$ cat config.mk
export PLATFORM = asap7
export DESIGN_NAME = fft_iter_agu
export DESIGN_NICKNAME = d
export VERILOG_FILES = /design/src/rtl/fft_pkg.sv /design/src/rtl/fft_delay_line.sv /design/src/rtl/fft_iter_agu.sv
export SDC_FILE = /design/constraint.sdc
export NUM_CORES = 1
export LEC_CHECK = 0
export BUFFER_PORTS_ARGS = -buffer_cell BUFx3_ASAP7_75t_R
export CAP_MARGIN = 20
export CORE_ASPECT_RATIO = 1.1
export CORE_UTILIZATION = 59
export CORNER = WC
export DETAILED_ROUTE_END_ITERATION = 7
export PLACE_DENSITY = 0.86
export SLEW_MARGIN = 20
export SYNTH_ARGS = -nofsm -noshare
export SYNTH_HDL_FRONTEND = slang
export SYNTH_SLANG_ARGS = --single-unit
$ cat constraint.sdc
# times in ps, capacitances in fF
create_clock -name i_clk -period 970 [get_ports i_clk]
set_clock_uncertainty 5 [all_clocks]
set_input_delay 97 -clock i_clk [delete_from_list [all_inputs] [get_ports i_clk]]
set_output_delay 97 -clock i_clk [all_outputs]
set_load 1 [all_outputs]
$ cat src/rtl/fft_pkg.sv
// Shared types and defaults for the iterative radix-2 FFT address generator.
package fft_pkg;

  typedef enum logic [1:0] {
    ST_IDLE,
    ST_RUN,
    ST_DRAIN,
    ST_DONE
  } agu_state_e;

  localparam int unsigned FFT_N_LOG2_DEF = 8;
  localparam int unsigned FFT_LAT_DEF    = 2;
  localparam int unsigned FFT_STAGE_W    = 4;

endpackage

$ cat src/rtl/fft_delay_line.sv
// LAT-deep register chain for the write-back path; synchronous clear, hold when i_en is low.
module fft_delay_line
  import fft_pkg::*;
#(
  parameter int unsigned W     = 8,
  parameter int unsigned DEPTH = FFT_LAT_DEF
) (
  input  logic         i_clk,
  input  logic         i_rst,
  input  logic         i_en,
  input  logic [W-1:0] i_d,
  output logic [W-1:0] o_q
);

  logic [W-1:0] pipe_q [DEPTH];

  // Shift the chain one place per enabled cycle; reset empties every slot.
  always_ff @(posedge i_clk) begin
    if (i_rst) begin
      for (int unsigned i = 0; i < DEPTH; i++) pipe_q[i] <= '0;
    end else if (i_en) begin
      pipe_q[0] <= i_d;
      for (int unsigned i = 1; i < DEPTH; i++) pipe_q[i] <= pipe_q[i-1];
    end
  end

  assign o_q = pipe_q[DEPTH-1];

endmodule

$ cat src/rtl/fft_iter_agu.sv
// Address generator / sequencer for an in-place radix-2 DIT FFT.
// Optional feature: define FFT_AGU_STALL_EN to add the i_stall hold input.
module fft_iter_agu
  import fft_pkg::*;
#(
  parameter int unsigned N_LOG2 = FFT_N_LOG2_DEF,
  parameter int unsigned LAT    = FFT_LAT_DEF
) (
  input  logic                   i_clk,
  input  logic                   i_rst,
  input  logic                   i_start,
`ifdef FFT_AGU_STALL_EN
  input  logic                   i_stall,
`endif
  output logic                   o_busy,
  output logic                   o_done,
  output logic [FFT_STAGE_W-1:0] o_stage,
  output logic                   o_rd_en,
  output logic [N_LOG2-1:0]      o_rd_addr_a,
  output logic [N_LOG2-1:0]      o_rd_addr_b,
  output logic [N_LOG2-2:0]      o_tw_addr,
  output logic                   o_wr_en,
  output logic [N_LOG2-1:0]      o_wr_addr_a,
  output logic [N_LOG2-1:0]      o_wr_addr_b
);

  localparam int unsigned KW = N_LOG2 - 1;
  localparam int unsigned DW = 1 + 2 * N_LOG2;
  localparam logic [KW-1:0]          K_LAST = '1;
  localparam logic [FFT_STAGE_W-1:0] S_LAST = FFT_STAGE_W'(N_LOG2 - 1);
  localparam logic [FFT_STAGE_W-1:0] KW_S   = FFT_STAGE_W'(KW);
  localparam logic [3:0]             D_LAST = 4'(LAT - 1);

  agu_state_e             state_q, state_d;
  logic [KW-1:0]          k_q, k_d;
  logic [FFT_STAGE_W-1:0] s_q, s_d;
  logic [3:0]             dcnt_q, dcnt_d;
  logic                   stall;
  logic                   run;

`ifdef FFT_AGU_STALL_EN
  assign stall = i_stall;
`else
  assign stall = 1'b0;
`endif

  // Sequencer registers: state, butterfly counter, stage, drain counter.
  always_ff @(posedge i_clk) begin
    if (i_rst) begin
      state_q <= ST_IDLE;
      k_q     <= '0;
      s_q     <= '0;
      dcnt_q  <= '0;
    end else begin
      state_q <= state_d;
      k_q     <= k_d;
      s_q     <= s_d;
      dcnt_q  <= dcnt_d;
    end
  end

  // Next-state: walk k across a stage, drain LAT cycles, advance s, finish.
  always_comb begin
    state_d = state_q;
    k_d     = k_q;
    s_d     = s_q;
    dcnt_d  = dcnt_q;
    if (!stall) begin
      case (state_q)
        ST_IDLE: begin
          if (i_start) begin
            state_d = ST_RUN;
            k_d     = '0;
            s_d     = '0;
          end
        end
        ST_RUN: begin
          k_d = k_q + 1'b1;
          if (k_q == K_LAST) begin
            state_d = ST_DRAIN;
            dcnt_d  = '0;
          end
        end
        ST_DRAIN: begin
          if (dcnt_q == D_LAST) begin
            if (s_q == S_LAST) begin
              state_d = ST_DONE;
            end else begin
              state_d = ST_RUN;
              s_d     = s_q + 1'b1;
              k_d     = '0;
            end
          end else begin
            dcnt_d = dcnt_q + 1'b1;
          end
        end
        ST_DONE: begin
          state_d = ST_IDLE;
          s_d     = '0;
        end
        default: state_d = ST_IDLE;
      endcase
    end
  end

  // ((k >> s) << (s+1)) | p is formed by splitting k with a low-bit mask and
  // shifting the upper part up by one, which avoids a variable double shift.
  logic [KW-1:0]          mask_k, p_k, hi_k, tw_k;
  logic [N_LOG2-1:0]      addr_a, addr_b, half;
  logic [FFT_STAGE_W-1:0] tw_sh;

  assign mask_k = ~({KW{1'b1}} << s_q);
  assign p_k    = k_q & mask_k;
  assign hi_k   = k_q & ~mask_k;
  assign addr_a = {hi_k, 1'b0} | {1'b0, p_k};
  assign half   = {1'b0, mask_k} + N_LOG2'(1);
  assign addr_b = addr_a | half;
  assign tw_sh  = KW_S - s_q;
  assign tw_k   = p_k << tw_sh;

  assign run         = (state_q == ST_RUN);
  assign o_rd_en     = run & ~stall;
  assign o_rd_addr_a = run ? addr_a : '0;
  assign o_rd_addr_b = run ? addr_b : '0;
  assign o_tw_addr   = run ? tw_k : '0;
  assign o_stage     = s_q;
  assign o_busy      = (state_q != ST_IDLE);
  assign o_done      = (state_q == ST_DONE);

  logic [DW-1:0] wb;

  fft_delay_line #(
    .W     (DW),
    .DEPTH (LAT)
  ) u_wb_dly (
    .i_clk (i_clk),
    .i_rst (i_rst),
    .i_en  (~stall),
    .i_d   ({run, o_rd_addr_a, o_rd_addr_b}),
    .o_q   (wb)
  );

  assign o_wr_en     = wb[DW-1] & ~stall;
  assign o_wr_addr_a = wb[2*N_LOG2-1:N_LOG2];
  assign o_wr_addr_b = wb[N_LOG2-1:0];

endmodule
==> impl_metrics.py, run 1 <==
metrics = {
    "critical_path": {
        "crit_fanout": 19,
        "r2r_start": "state_q[0]",
        "crit_type": "register to primary output",
        "worstSetupEndpointType": "primary output",
        "critical_path_buf_inv_count": 3,
        "cp.arrival_ps": 569,
        "worst_ep_required_time_ps": 868,
        "cp_cell_sequence": "INVx1 -> NAND2x2 -> INVx2 -> OA211x2 -> BUFx3",
        "r2r_end": "u_wb_dly.pipe_q[0][15]",
        "cp-start-kind": "register",
        "max_stage_delay_ps": 149,
        "ff2ff_path_depth": 6,
        "cpMaxStageDelayCell": "DFFHQNx1",
        "crit_family": "buffers and inverters",
        "r2r_setup_slack_ps": 482,
    },
    "synth": {
        "yosysWarnings": 1,
        "ys_types": 29,
        "seq_area_frac_synth_pct": 38.8,
        "synth.avg_cell_area_um2": 0.121,
        "synth.net_count": 321,
        "synth_compound_area_share_pct": 20.3,
        "syn_inst": 318,
        "syn_area_um2": 38.4,
        "synthXorXnorAreaFrac_pct": 0.418,
        "yosys.area_share.simple_pct": 25.3,
        "synth_comb_area_leader": "simple AND/OR/NAND/NOR gates",
        "ys_seq_elements": 51,
        "yosys.area_share.adder_pct": 0,
    },
    "floorplanning": {
        "die_width_um": 9.69,
        "start_util_pct": 60.2,
        "io_pins": 50,
        "fp-row-count": 31,
        "design.core.area_um2": 63.7,
        "die_height_um": 10.5,
        "die-area_um2": 101,
    },
    "clock_network": {
        "cts_buffer_depth": 2,
        "cts_tree": "done",
        "ctsRootBufferMaster": "BUFx2",
        "clock-sinks": 51,
        "h-tree-depth": 2,
        "post_cts_resized": 0,
        "clk_latency_ps": 88,
        "cts_inserted_buffers": 5,
        "postCtsSetupBuffers": 0,
        "clk_pin_slew_worst_paths_ps": 73,
        "postCtsHoldBufs": 0,
    },
    "final_layout": {
        "stdcell_count": 393,
        "utilization_pct": 65.7,
        "drive_gt1_share_pct": 35.3,
        "final_area_um2": 41.9,
        "antenna_cells": 0,
        "area_growth_pct": 9.20,
        "layout.nets": 333,
        "fillers": 346,
    },
    "route": {
        "ant_nets": 0,
        "firstDrtPassIters": 3,
        "drt-m2-wl_um": 220,
        "wl_m3_um": 324,
        "wire_per_inst_um": 1.69,
        "drc_errors": 0,
        "viasPerCell": 6.58,
        "drt_wl_total_um": 663,
        "vias": 2585,
        "wl_m4_um": 96,
        "drt_iter0_markers": 107,
    },
    "placed_design": {
        "place_congestion": 0.543,
        "dp_hpwl_um": 497,
        "port_buffers": 49,
        "dp_cells": 385,
        "place_area_um2": 40.7,
    },
    "power": {
        "p_leak_nw": 620,
        "ir_drop_v": 0.000781,
        "p_per_area_nw_per_um2": 2470,
    },
    "status": {
        "status": "completed",
    },
    "global_route": {
        "grt-ovfl-total": 0,
        "grtUsageTotal_pct": 8.34,
        "grt_max_degree": 27,
        "grt_pass1_wl_mm": 1.09,
        "grt_pass1_vias": 2306,
    },
    "sta": {
        "fmax_ghz": 1.49,
        "final_min_period_over_clock_period_pct": 69.2,
        "setup_violations": 0,
        "worst_pin_slew_ps": 204,
        "whs_ps": 50.6,
        "slew_violations": 0,
        "relSlewSlack_pct": 36.2,
        "fin_crit_ps": 671,
        "grt_setup_unrepaired": "false",
        "fin_setup_tns_ps": 0,
        "final_hold_viol_count": 0,
    },
    "hold_path": {
        "hold_path_end": "dcnt_q[2]",
        "hold_start": "i_rst",
        "min_path_cells": 2,
        "hold_class": "input port to register",
    },
    "flow_run": {
        "cap_viol_max_count": 0,
    },
}
[cell type report]
cell class                 instances  area [um2]  area share, %
inverter                          44        2.01           4.80
clock inverter                     2       0.394          0.940
clock buffer                       6       0.802           1.91
multi-input combinational        178        17.6           42.1
tap                               62        1.81           4.32
sequential                        51        14.9           35.5
timing repair buffer              50        4.36           10.4
[sequential cells by signal (all words and copies together), names as in the netlist]
| signal | cells |
|---|---|
| o_stage | 4 |
| dcnt_q | 4 |
| u_wb_dly.pipe_q | 34 |
| state_q | 2 |
| k_q | 7 |
[metrics by stage]
step | power [mW] | setup WS, ps
floorplan | 0.0739 | 509
global placement | 0.0757 | 425
detailed placement | 0.0759 | 417
CTS | 0.104 | 303
global route | 0.107 | 272
finish | 0.104 | 299
[report_power, final]
part           leakage, nW  internal [mW]  total [mW]  switching [mW]
sequential             129         0.0510      0.0537         0.00259
combinational          474        0.00868      0.0203          0.0111
clock                 17.6         0.0134      0.0296          0.0162
[cell usage after synthesis (all sizes together)]
cell | number | area share [%]
AO21 | 12 | 2.7
OR2 | 4 | 0.91
NAND2 | 16 | 4.0
OA211 | 14 | 4.3
OA21 | 10 | 2.7
AOI21 | 7 | 2.1
NOR2 | 37 | 8.4
AND4 | 5 | 1.4
OA33 | 1 | 0.38
AO32 | 9 | 2.7
OAI22 | 6 | 2.3
XOR2 | 1 | 0.42
AND3 | 7 | 1.6
DFFHQN | 51 | 39
OAI21 | 9 | 2.7
INV | 44 | 5.2
OR3 | 13 | 3.0
OR4 | 3 | 0.80
AOI22 | 1 | 0.38
BUF | 45 | 10
AND2 | 23 | 5.2
[worst max path at each step]
stage,start,cells after the start,slack (ps),endpoint
floorplan,o_stage[0],7,509,o_tw_addr[5]
global placement,state_q[0],7,425,o_rd_addr_b[3]
detailed placement,state_q[0],7,417,o_rd_addr_b[3]
CTS,state_q[0],5,303,o_tw_addr[5]
global route,state_q[0],5,272,o_tw_addr[5]
finish,state_q[0],5,299,o_tw_addr[5]
[cells in the final DEF, fill, tap and decap left out, drive strengths merged]
| cell | count |
|---|---|
| NAND2 | 16 |
| OA21 | 10 |
| DFFHQN | 51 |
| XOR2 | 1 |
| OAI21 | 9 |
| OR3 | 13 |
| INV | 45 |
| OA33 | 1 |
| AO21 | 12 |
| AND3 | 7 |
| AOI21 | 7 |
| OR4 | 3 |
| AND2 | 23 |
| OAI22 | 6 |
| OR2 | 4 |
| OA211 | 14 |
| AO32 | 9 |
| AOI22 | 1 |
| NOR2 | 37 |
| BUF | 56 |
| CKINVDC | 1 |
| AND4 | 5 |
[layer usage]
metal / share of wire, % / global-route usage, %
M2: 33 / 18.3
M3: 49 / 16.8
M4: 14 / 3.51
M5: 3.0 / 2.07
M6: 0 / 0
M7: 0 / 0
[worst reg2reg max path, stage delays in order (launching register included)]
cell and delay (ps):
DFFHQNx1 145, INVx1 76, NAND2x2 57, INVx2 73
AND4x1 76, NAND2x1 18, INVx1 17
[cells by family (layout without fill, tap and decap cells)]
family | count (synthesis) | in the layout
AO/OA/AOI/OAI | 69 | 69
AND/OR/NAND/NOR | 108 | 108
buffers and inverters | 89 | 102
XOR/XNOR | 1 | 1
flip-flops | 51 | 51
Note: power is estimated with default switching activity, not from simulation.
==> inputs of run 2 (changes only) <==
--- a/config.mk
+++ b/config.mk
@@ -8,10 +8,10 @@
 export BUFFER_PORTS_ARGS = -buffer_cell BUFx3_ASAP7_75t_R
 export CAP_MARGIN = 20
 export CORE_ASPECT_RATIO = 1.1
-export CORE_UTILIZATION = 59
+export CORE_UTILIZATION = 51
 export CORNER = WC
 export DETAILED_ROUTE_END_ITERATION = 7
-export PLACE_DENSITY = 0.86
+export PLACE_DENSITY = 0.79
 export SLEW_MARGIN = 20
 export SYNTH_ARGS = -nofsm -noshare
 export SYNTH_HDL_FRONTEND = slang
==> constraint.sdc (replaced) <==
# times in ps, capacitances in fF
create_clock -name i_clk -period 570 [get_ports i_clk]
set_clock_uncertainty 5 [all_clocks]
set_input_delay 57 -clock i_clk [delete_from_list [all_inputs] [get_ports i_clk]]
set_output_delay 57 -clock i_clk [all_outputs]
set_load 1 [all_outputs]
==> impl_metrics.py, run 2 (synthesis gave the netlist of run 1 again) <==
metrics = {
    "sta": {
        "worst_pin_slew_ps": 202,
        "setup_violations": 0,
        "slew_violations": 0,
        "fin_crit_ps": 556,
        "layout_setup_ws_ps": 13.9,
        "relSlewSlack_pct": 36.8,
        "final_hold_viol_count": 0,
        "whs_ps": 8.05,
        "fmax_ghz": 1.80,
        "final_min_period_over_clock_period_pct": 97.6,
    },
    "floorplanning": {
        "start_util_pct": 52.5,
        "die_width_um": 10.3,
        "design.core.area_um2": 73.1,
        "die-area_um2": 114,
        "die_height_um": 11.1,
        "fp-row-count": 33,
        "io_pins": 50,
    },
    "global_route": {
        "grt-ovfl-total": 0,
        "grtUsageTotal_pct": 7.48,
        "grt_pass1_wl_mm": 1.10,
        "grt_max_degree": 27,
        "grt_pass1_vias": 2355,
    },
    "placed_design": {
        "dp_hpwl_um": 516,
        "port_buffers": 49,
        "pre_cts_ws_ps": 97.4,
        "place_congestion": 0.530,
    },
    "final_layout": {
        "area_growth_pct": 10.1,
        "top_regs": "u_wb_dly.pipe_q x34, k_q x7",
        "antenna_cells": 0,
        "layout_commonest_cell": "BUFx3",
        "layout.nets": 338,
        "largest_reg_flops": 34,
        "drive_gt1_share_pct": 37.5,
        "most-common-layout-cells": "49 x BUFx3, 47 x DFFHQNx1, 41 x INVx1",
        "utilization_pct": 57.8,
        "top_register": "u_wb_dly.pipe_q",
    },
    "clock_network": {
        "clk_latency_ps": 90,
        "cts_tree": "done",
        "clock-sinks": 51,
        "ctsRootBufferMaster": "BUFx2",
        "h-tree-depth": 2,
        "cts_inserted_buffers": 5,
        "clk_pin_slew_worst_paths_ps": 75,
        "cts_buffer_depth": 2,
    },
    "power": {
        "power_switching_uw": 51.7,
        "intPower_uw": 127,
        "combPwrFrac_pct": 20.3,
        "seqPwrFrac_pct": 50.7,
        "p_per_area_nw_per_um2": 4230,
        "power.share.clock_pct": 29.1,
        "switching_share_pct": 28.9,
        "ir_drop_v": 0.00136,
        "p_leak_nw": 630,
        "power_uw": 179,
    },
    "critical_path": {
        "cp.arrival_ps": 494,
        "ff2ff_path_depth": 5,
        "worst_ep_required_time_ps": 508,
        "crit_fanout": 14,
        "crit_type": "register to primary output",
        "r2r_end": "k_q[1]",
        "r2r_start": "o_stage[2]",
        "cp-start-kind": "register",
        "r2r_setup_slack_ps": 110,
        "worstSetupEndpointType": "primary output",
    },
    "route": {
        "viasPerCell": 6.45,
        "ant_nets": 0,
        "drc_errors": 0,
        "drt_iter0_markers": 84,
        "firstDrtPassIters": 2,
        "drt_wl_total_um": 698,
        "vias": 2593,
        "wire_per_inst_um": 1.74,
    },
    "hold_path": {
        "hold_path_end": "dcnt_q[2]",
        "hold_start": "i_rst",
        "min_path_cells": 2,
        "hold_class": "input port to register",
    },
    "flow_run": {
        "cap_viol_max_count": 0,
    },
    "status": {
        "status": "completed",
    },
}
-- run 2: layout make-up --
type	instances	area, um2
fillers	389	30.9
clock inverters	1	0.102
flip-flops and latches	51	14.9
inverters	44	2.01
multi-input cells	178	17.6
clock buffers	7	0.919
well taps	66	1.92
repair buffers	55	4.72
-- run 2: metrics by stage --
stage	setup TNS, ps	std cells	cell area, um2
after global routing	-0.0761	402	42.3
after CTS	0	402	42.2
after detailed placement	0	393	41.1
final	0	402	42.3
after floorplan	0	318	38.4
after global placement	0	393	41.1
-- run 2: how the worst max path moves through the flow --
stage               startpoint             end
global placement    o_stage[0]  o_rd_addr_b[4]
finish              o_stage[2]  o_rd_addr_b[6]
detailed placement  o_stage[0]  o_rd_addr_b[4]
CTS                 o_stage[3]    o_tw_addr[1]
floorplan           o_stage[0]    o_tw_addr[5]
global route        o_stage[2]  o_rd_addr_b[6]
-- run 2: worst max-delay path, cell delays in order (launching register included) --
cell and delay, ps:
DFFHQNx1 160, OR3x1 74, AND2x2 41, OA33x2 72, OAI21x1 22, BUFx3 33
-- run 2: routing by layer --
metal / global-route usage [%] / part of all wire (%) / routed length [um]
M2: 16.2 / 38 / 267
M3: 15.7 / 51 / 354
M4: 1.85 / 7.3 / 51
M5: 2.51 / 3.4 / 24
M6: 0 / 0 / 0
M7: 0 / 0 / 0
-- run 2: power by group through the flow --
| stage | logic [mW] | registers [mW] | clock network (mW) |
|---|---|---|---|
| after floorplan | 0.0338 | 0.0915 | 0 |
| after global placement | 0.0358 | 0.0940 | 0 |
| after detailed placement | 0.0360 | 0.0940 | 0 |
| after CTS | 0.0363 | 0.0904 | 0.0525 |
| after global routing | 0.0379 | 0.0909 | 0.0549 |
| final | 0.0363 | 0.0907 | 0.0520 |
-- run 2: timing repair --
action | CTS | global route
setup buffers | 1 | 0
gates resized for setup | 1 | 3
endpoints found under the setup margin | 3 | 3
hold buffers | 0 | 0
==> inputs of run 3 (changes only) <==
--- a/config.mk
+++ b/config.mk
@@ -11,7 +11,7 @@
 export CORE_UTILIZATION = 51
 export CORNER = WC
 export DETAILED_ROUTE_END_ITERATION = 7
-export PLACE_DENSITY = 0.79
+export PLACE_DENSITY_LB_ADDON = 0.2
 export SLEW_MARGIN = 20
 export SYNTH_ARGS = -nofsm -noshare
 export SYNTH_HDL_FRONTEND = slang
==> impl_metrics.py, run 3 (synthesis gave the netlist of run 1 again) <==
metrics = {
    "status": {
        "status": "completed",
    },
    "sta": {
        "fin_crit_ps": 552,
        "final_hold_viol_count": 0,
        "slew_violations": 0,
        "worst_pin_slew_ps": 194,
        "final_min_period_over_clock_period_pct": 96.8,
        "relSlewSlack_pct": 39.3,
        "fmax_ghz": 1.81,
        "setup_violations": 0,
        "layout_setup_ws_ps": 18.2,
        "fin_setup_tns_ps": 0,
        "whs_ps": 17.8,
        "grt_setup_unrepaired": "false",
    },
    "power": {
        "power.share.clock_pct": 27.1,
        "seqPwrFrac_pct": 51.8,
        "p_leak_nw": 626,
        "power_switching_uw": 49.5,
        "intPower_uw": 124,
        "ir_drop_v": 0.00140,
        "switching_share_pct": 28.5,
        "combPwrFrac_pct": 21.1,
        "p_per_area_nw_per_um2": 4130,
    },
    "clock_network": {
        "ctsRootBufferMaster": "BUFx2",
        "cts_inserted_buffers": 5,
        "cts_tree": "done",
        "postCtsHoldBufs": 0,
        "h-tree-depth": 2,
        "clk_latency_ps": 85,
        "postCtsSetupBuffers": 0,
        "cts_buffer_depth": 2,
        "clock-sinks": 51,
        "clk_pin_slew_worst_paths_ps": 70,
        "post_cts_resized": 2,
    },
    "floorplanning": {
        "die_width_um": 10.3,
        "fp-row-count": 33,
        "design.core.area_um2": 73.1,
        "die-area_um2": 114,
        "start_util_pct": 52.5,
        "io_pins": 50,
        "die_height_um": 11.1,
    },
    "critical_path": {
        "crit_type": "register to primary output",
        "worst_ep_required_time_ps": 508,
        "cpMaxStageDelayCell": "DFFHQNx1",
        "ff2ff_path_depth": 5,
        "cp-start-kind": "register",
        "r2r_setup_slack_ps": 115,
        "crit_fanout": 14,
        "r2r_start": "o_stage[2]",
        "r2r_end": "o_stage[2]",
        "cp.arrival_ps": 490,
        "cp-startpoint": "o_stage[2]",
        "worstSetupEndpointType": "primary output",
        "max_stage_delay_ps": 161,
        "cp_cell_sequence": "OR3x1 -> AND2x2 -> OA33x2 -> OAI21x1 -> BUFx3",
    },
    "placed_design": {
        "place_congestion": 0.556,
        "dp_cells": 394,
        "dp_hpwl_um": 525,
        "port_buffers": 49,
        "pre_cts_ws_ps": 98.6,
    },
    "route": {
        "wire_per_inst_um": 1.72,
        "vias": 2574,
        "drc_errors": 0,
        "drt_iter0_markers": 64,
        "viasPerCell": 6.42,
        "ant_nets": 0,
        "drt_wl_total_um": 688,
        "firstDrtPassIters": 4,
    },
    "final_layout": {
        "regArea_um2": 14.9,
        "multi_input_area_um2": 17.6,
        "top_regs": "u_wb_dly.pipe_q x34, k_q x7",
        "layout_commonest_cell": "BUFx3",
        "top_register": "u_wb_dly.pipe_q",
        "drive_gt1_share_pct": 37.0,
        "stdcell_count": 401,
        "fillers": 382,
        "utilization_pct": 57.6,
        "largest_reg_flops": 34,
        "layout.nets": 338,
        "area_growth_pct": 9.73,
        "most-common-layout-cells": "49 x BUFx3, 48 x DFFHQNx1, 41 x INVx1",
        "antenna_cells": 0,
    },
    "global_route": {
        "grt_pass1_vias": 2259,
        "grtUsageTotal_pct": 7.37,
        "m3_usage_pct": 15.1,
        "gr-usage-m2_pct": 16.7,
        "grt_use_m4_pct": 2.16,
        "grt_max_degree": 27,
        "grt_pass1_wl_mm": 1.10,
        "busiest_layer": "M2",
        "grt-ovfl-total": 0,
    },
    "hold_path": {
        "hold_class": "input port to register",
        "min_path_cells": 3,
        "hold_start": "i_start",
        "hold_path_end": "state_q[1]",
    },
    "flow_run": {
        "cap_viol_max_count": 0,
    },
}
[run 3: changes by cell type in the layout (fill, tap and decap cells not counted), sizes merged]
| cell | change |
|---|---|
| BUF | -1 |
[run 3: through the flow]
| step | total power, mW | instance area [um2] |
|---|---|---|
| after detailed placement | 0.130 | 41.2 |
| after floorplan | 0.125 | 38.4 |
| after global placement | 0.130 | 41.2 |
| after CTS | 0.174 | 42.1 |
| final | 0.174 | 42.1 |
| after global routing | 0.179 | 42.1 |
[run 3: per-layer routing]
| layer | part of all wire [%] | wire (um) | vias up |
|---|---|---|---|
| M1 | - | - | 1044 |
| M2 | 38 | 263 | 1352 |
| M3 | 50 | 342 | 150 |
| M4 | 8.9 | 61 | 28 |
| M5 | 2.8 | 19 | 0 |
| M6 | 0 | 0 | 0 |
| M7 | 0 | 0 | - |
[run 3: cell type report]
cell class | count | share of cell area, %
clock inverters | 1 | 0.173
repair buffers | 55 | 11.2
flip-flops and latches | 51 | 35.4
clock buffers | 6 | 1.91
inverters | 44 | 4.78
well taps | 66 | 4.57
multi-input cells | 178 | 41.9
[run 3: worst max-delay path by stage]
| stage | to | slack, ps | cells past startpoint |
|---|---|---|---|
| floorplan | o_tw_addr[5] | 149 | 7 |
| global placement | o_tw_addr[6] | 103 | 6 |
| detailed placement | o_tw_addr[6] | 99 | 6 |
| CTS | o_tw_addr[1] | 13 | 6 |
| global route | o_rd_addr_b[6] | 2 | 5 |
| finish | o_rd_addr_b[6] | 18 | 5 |
[run 3: power by group through the flow]
stage               logic, mW  registers [mW]  clock network [mW]
floorplan              0.0338          0.0915                   0
global route           0.0382          0.0903              0.0502
finish                 0.0366          0.0901              0.0472
CTS                    0.0365          0.0900              0.0476
detailed placement     0.0365          0.0935                   0
global placement       0.0365          0.0936                   0
[run 3: worst max-delay path, delay by kind of cell, from the launching register on]
family / cells / cell delay, ps
DFF: 1 / 161
AOI/OAI and AO/OA: 2 / 94
buffers and inverters: 1 / 32
and+or+nand+nor: 2 / 115
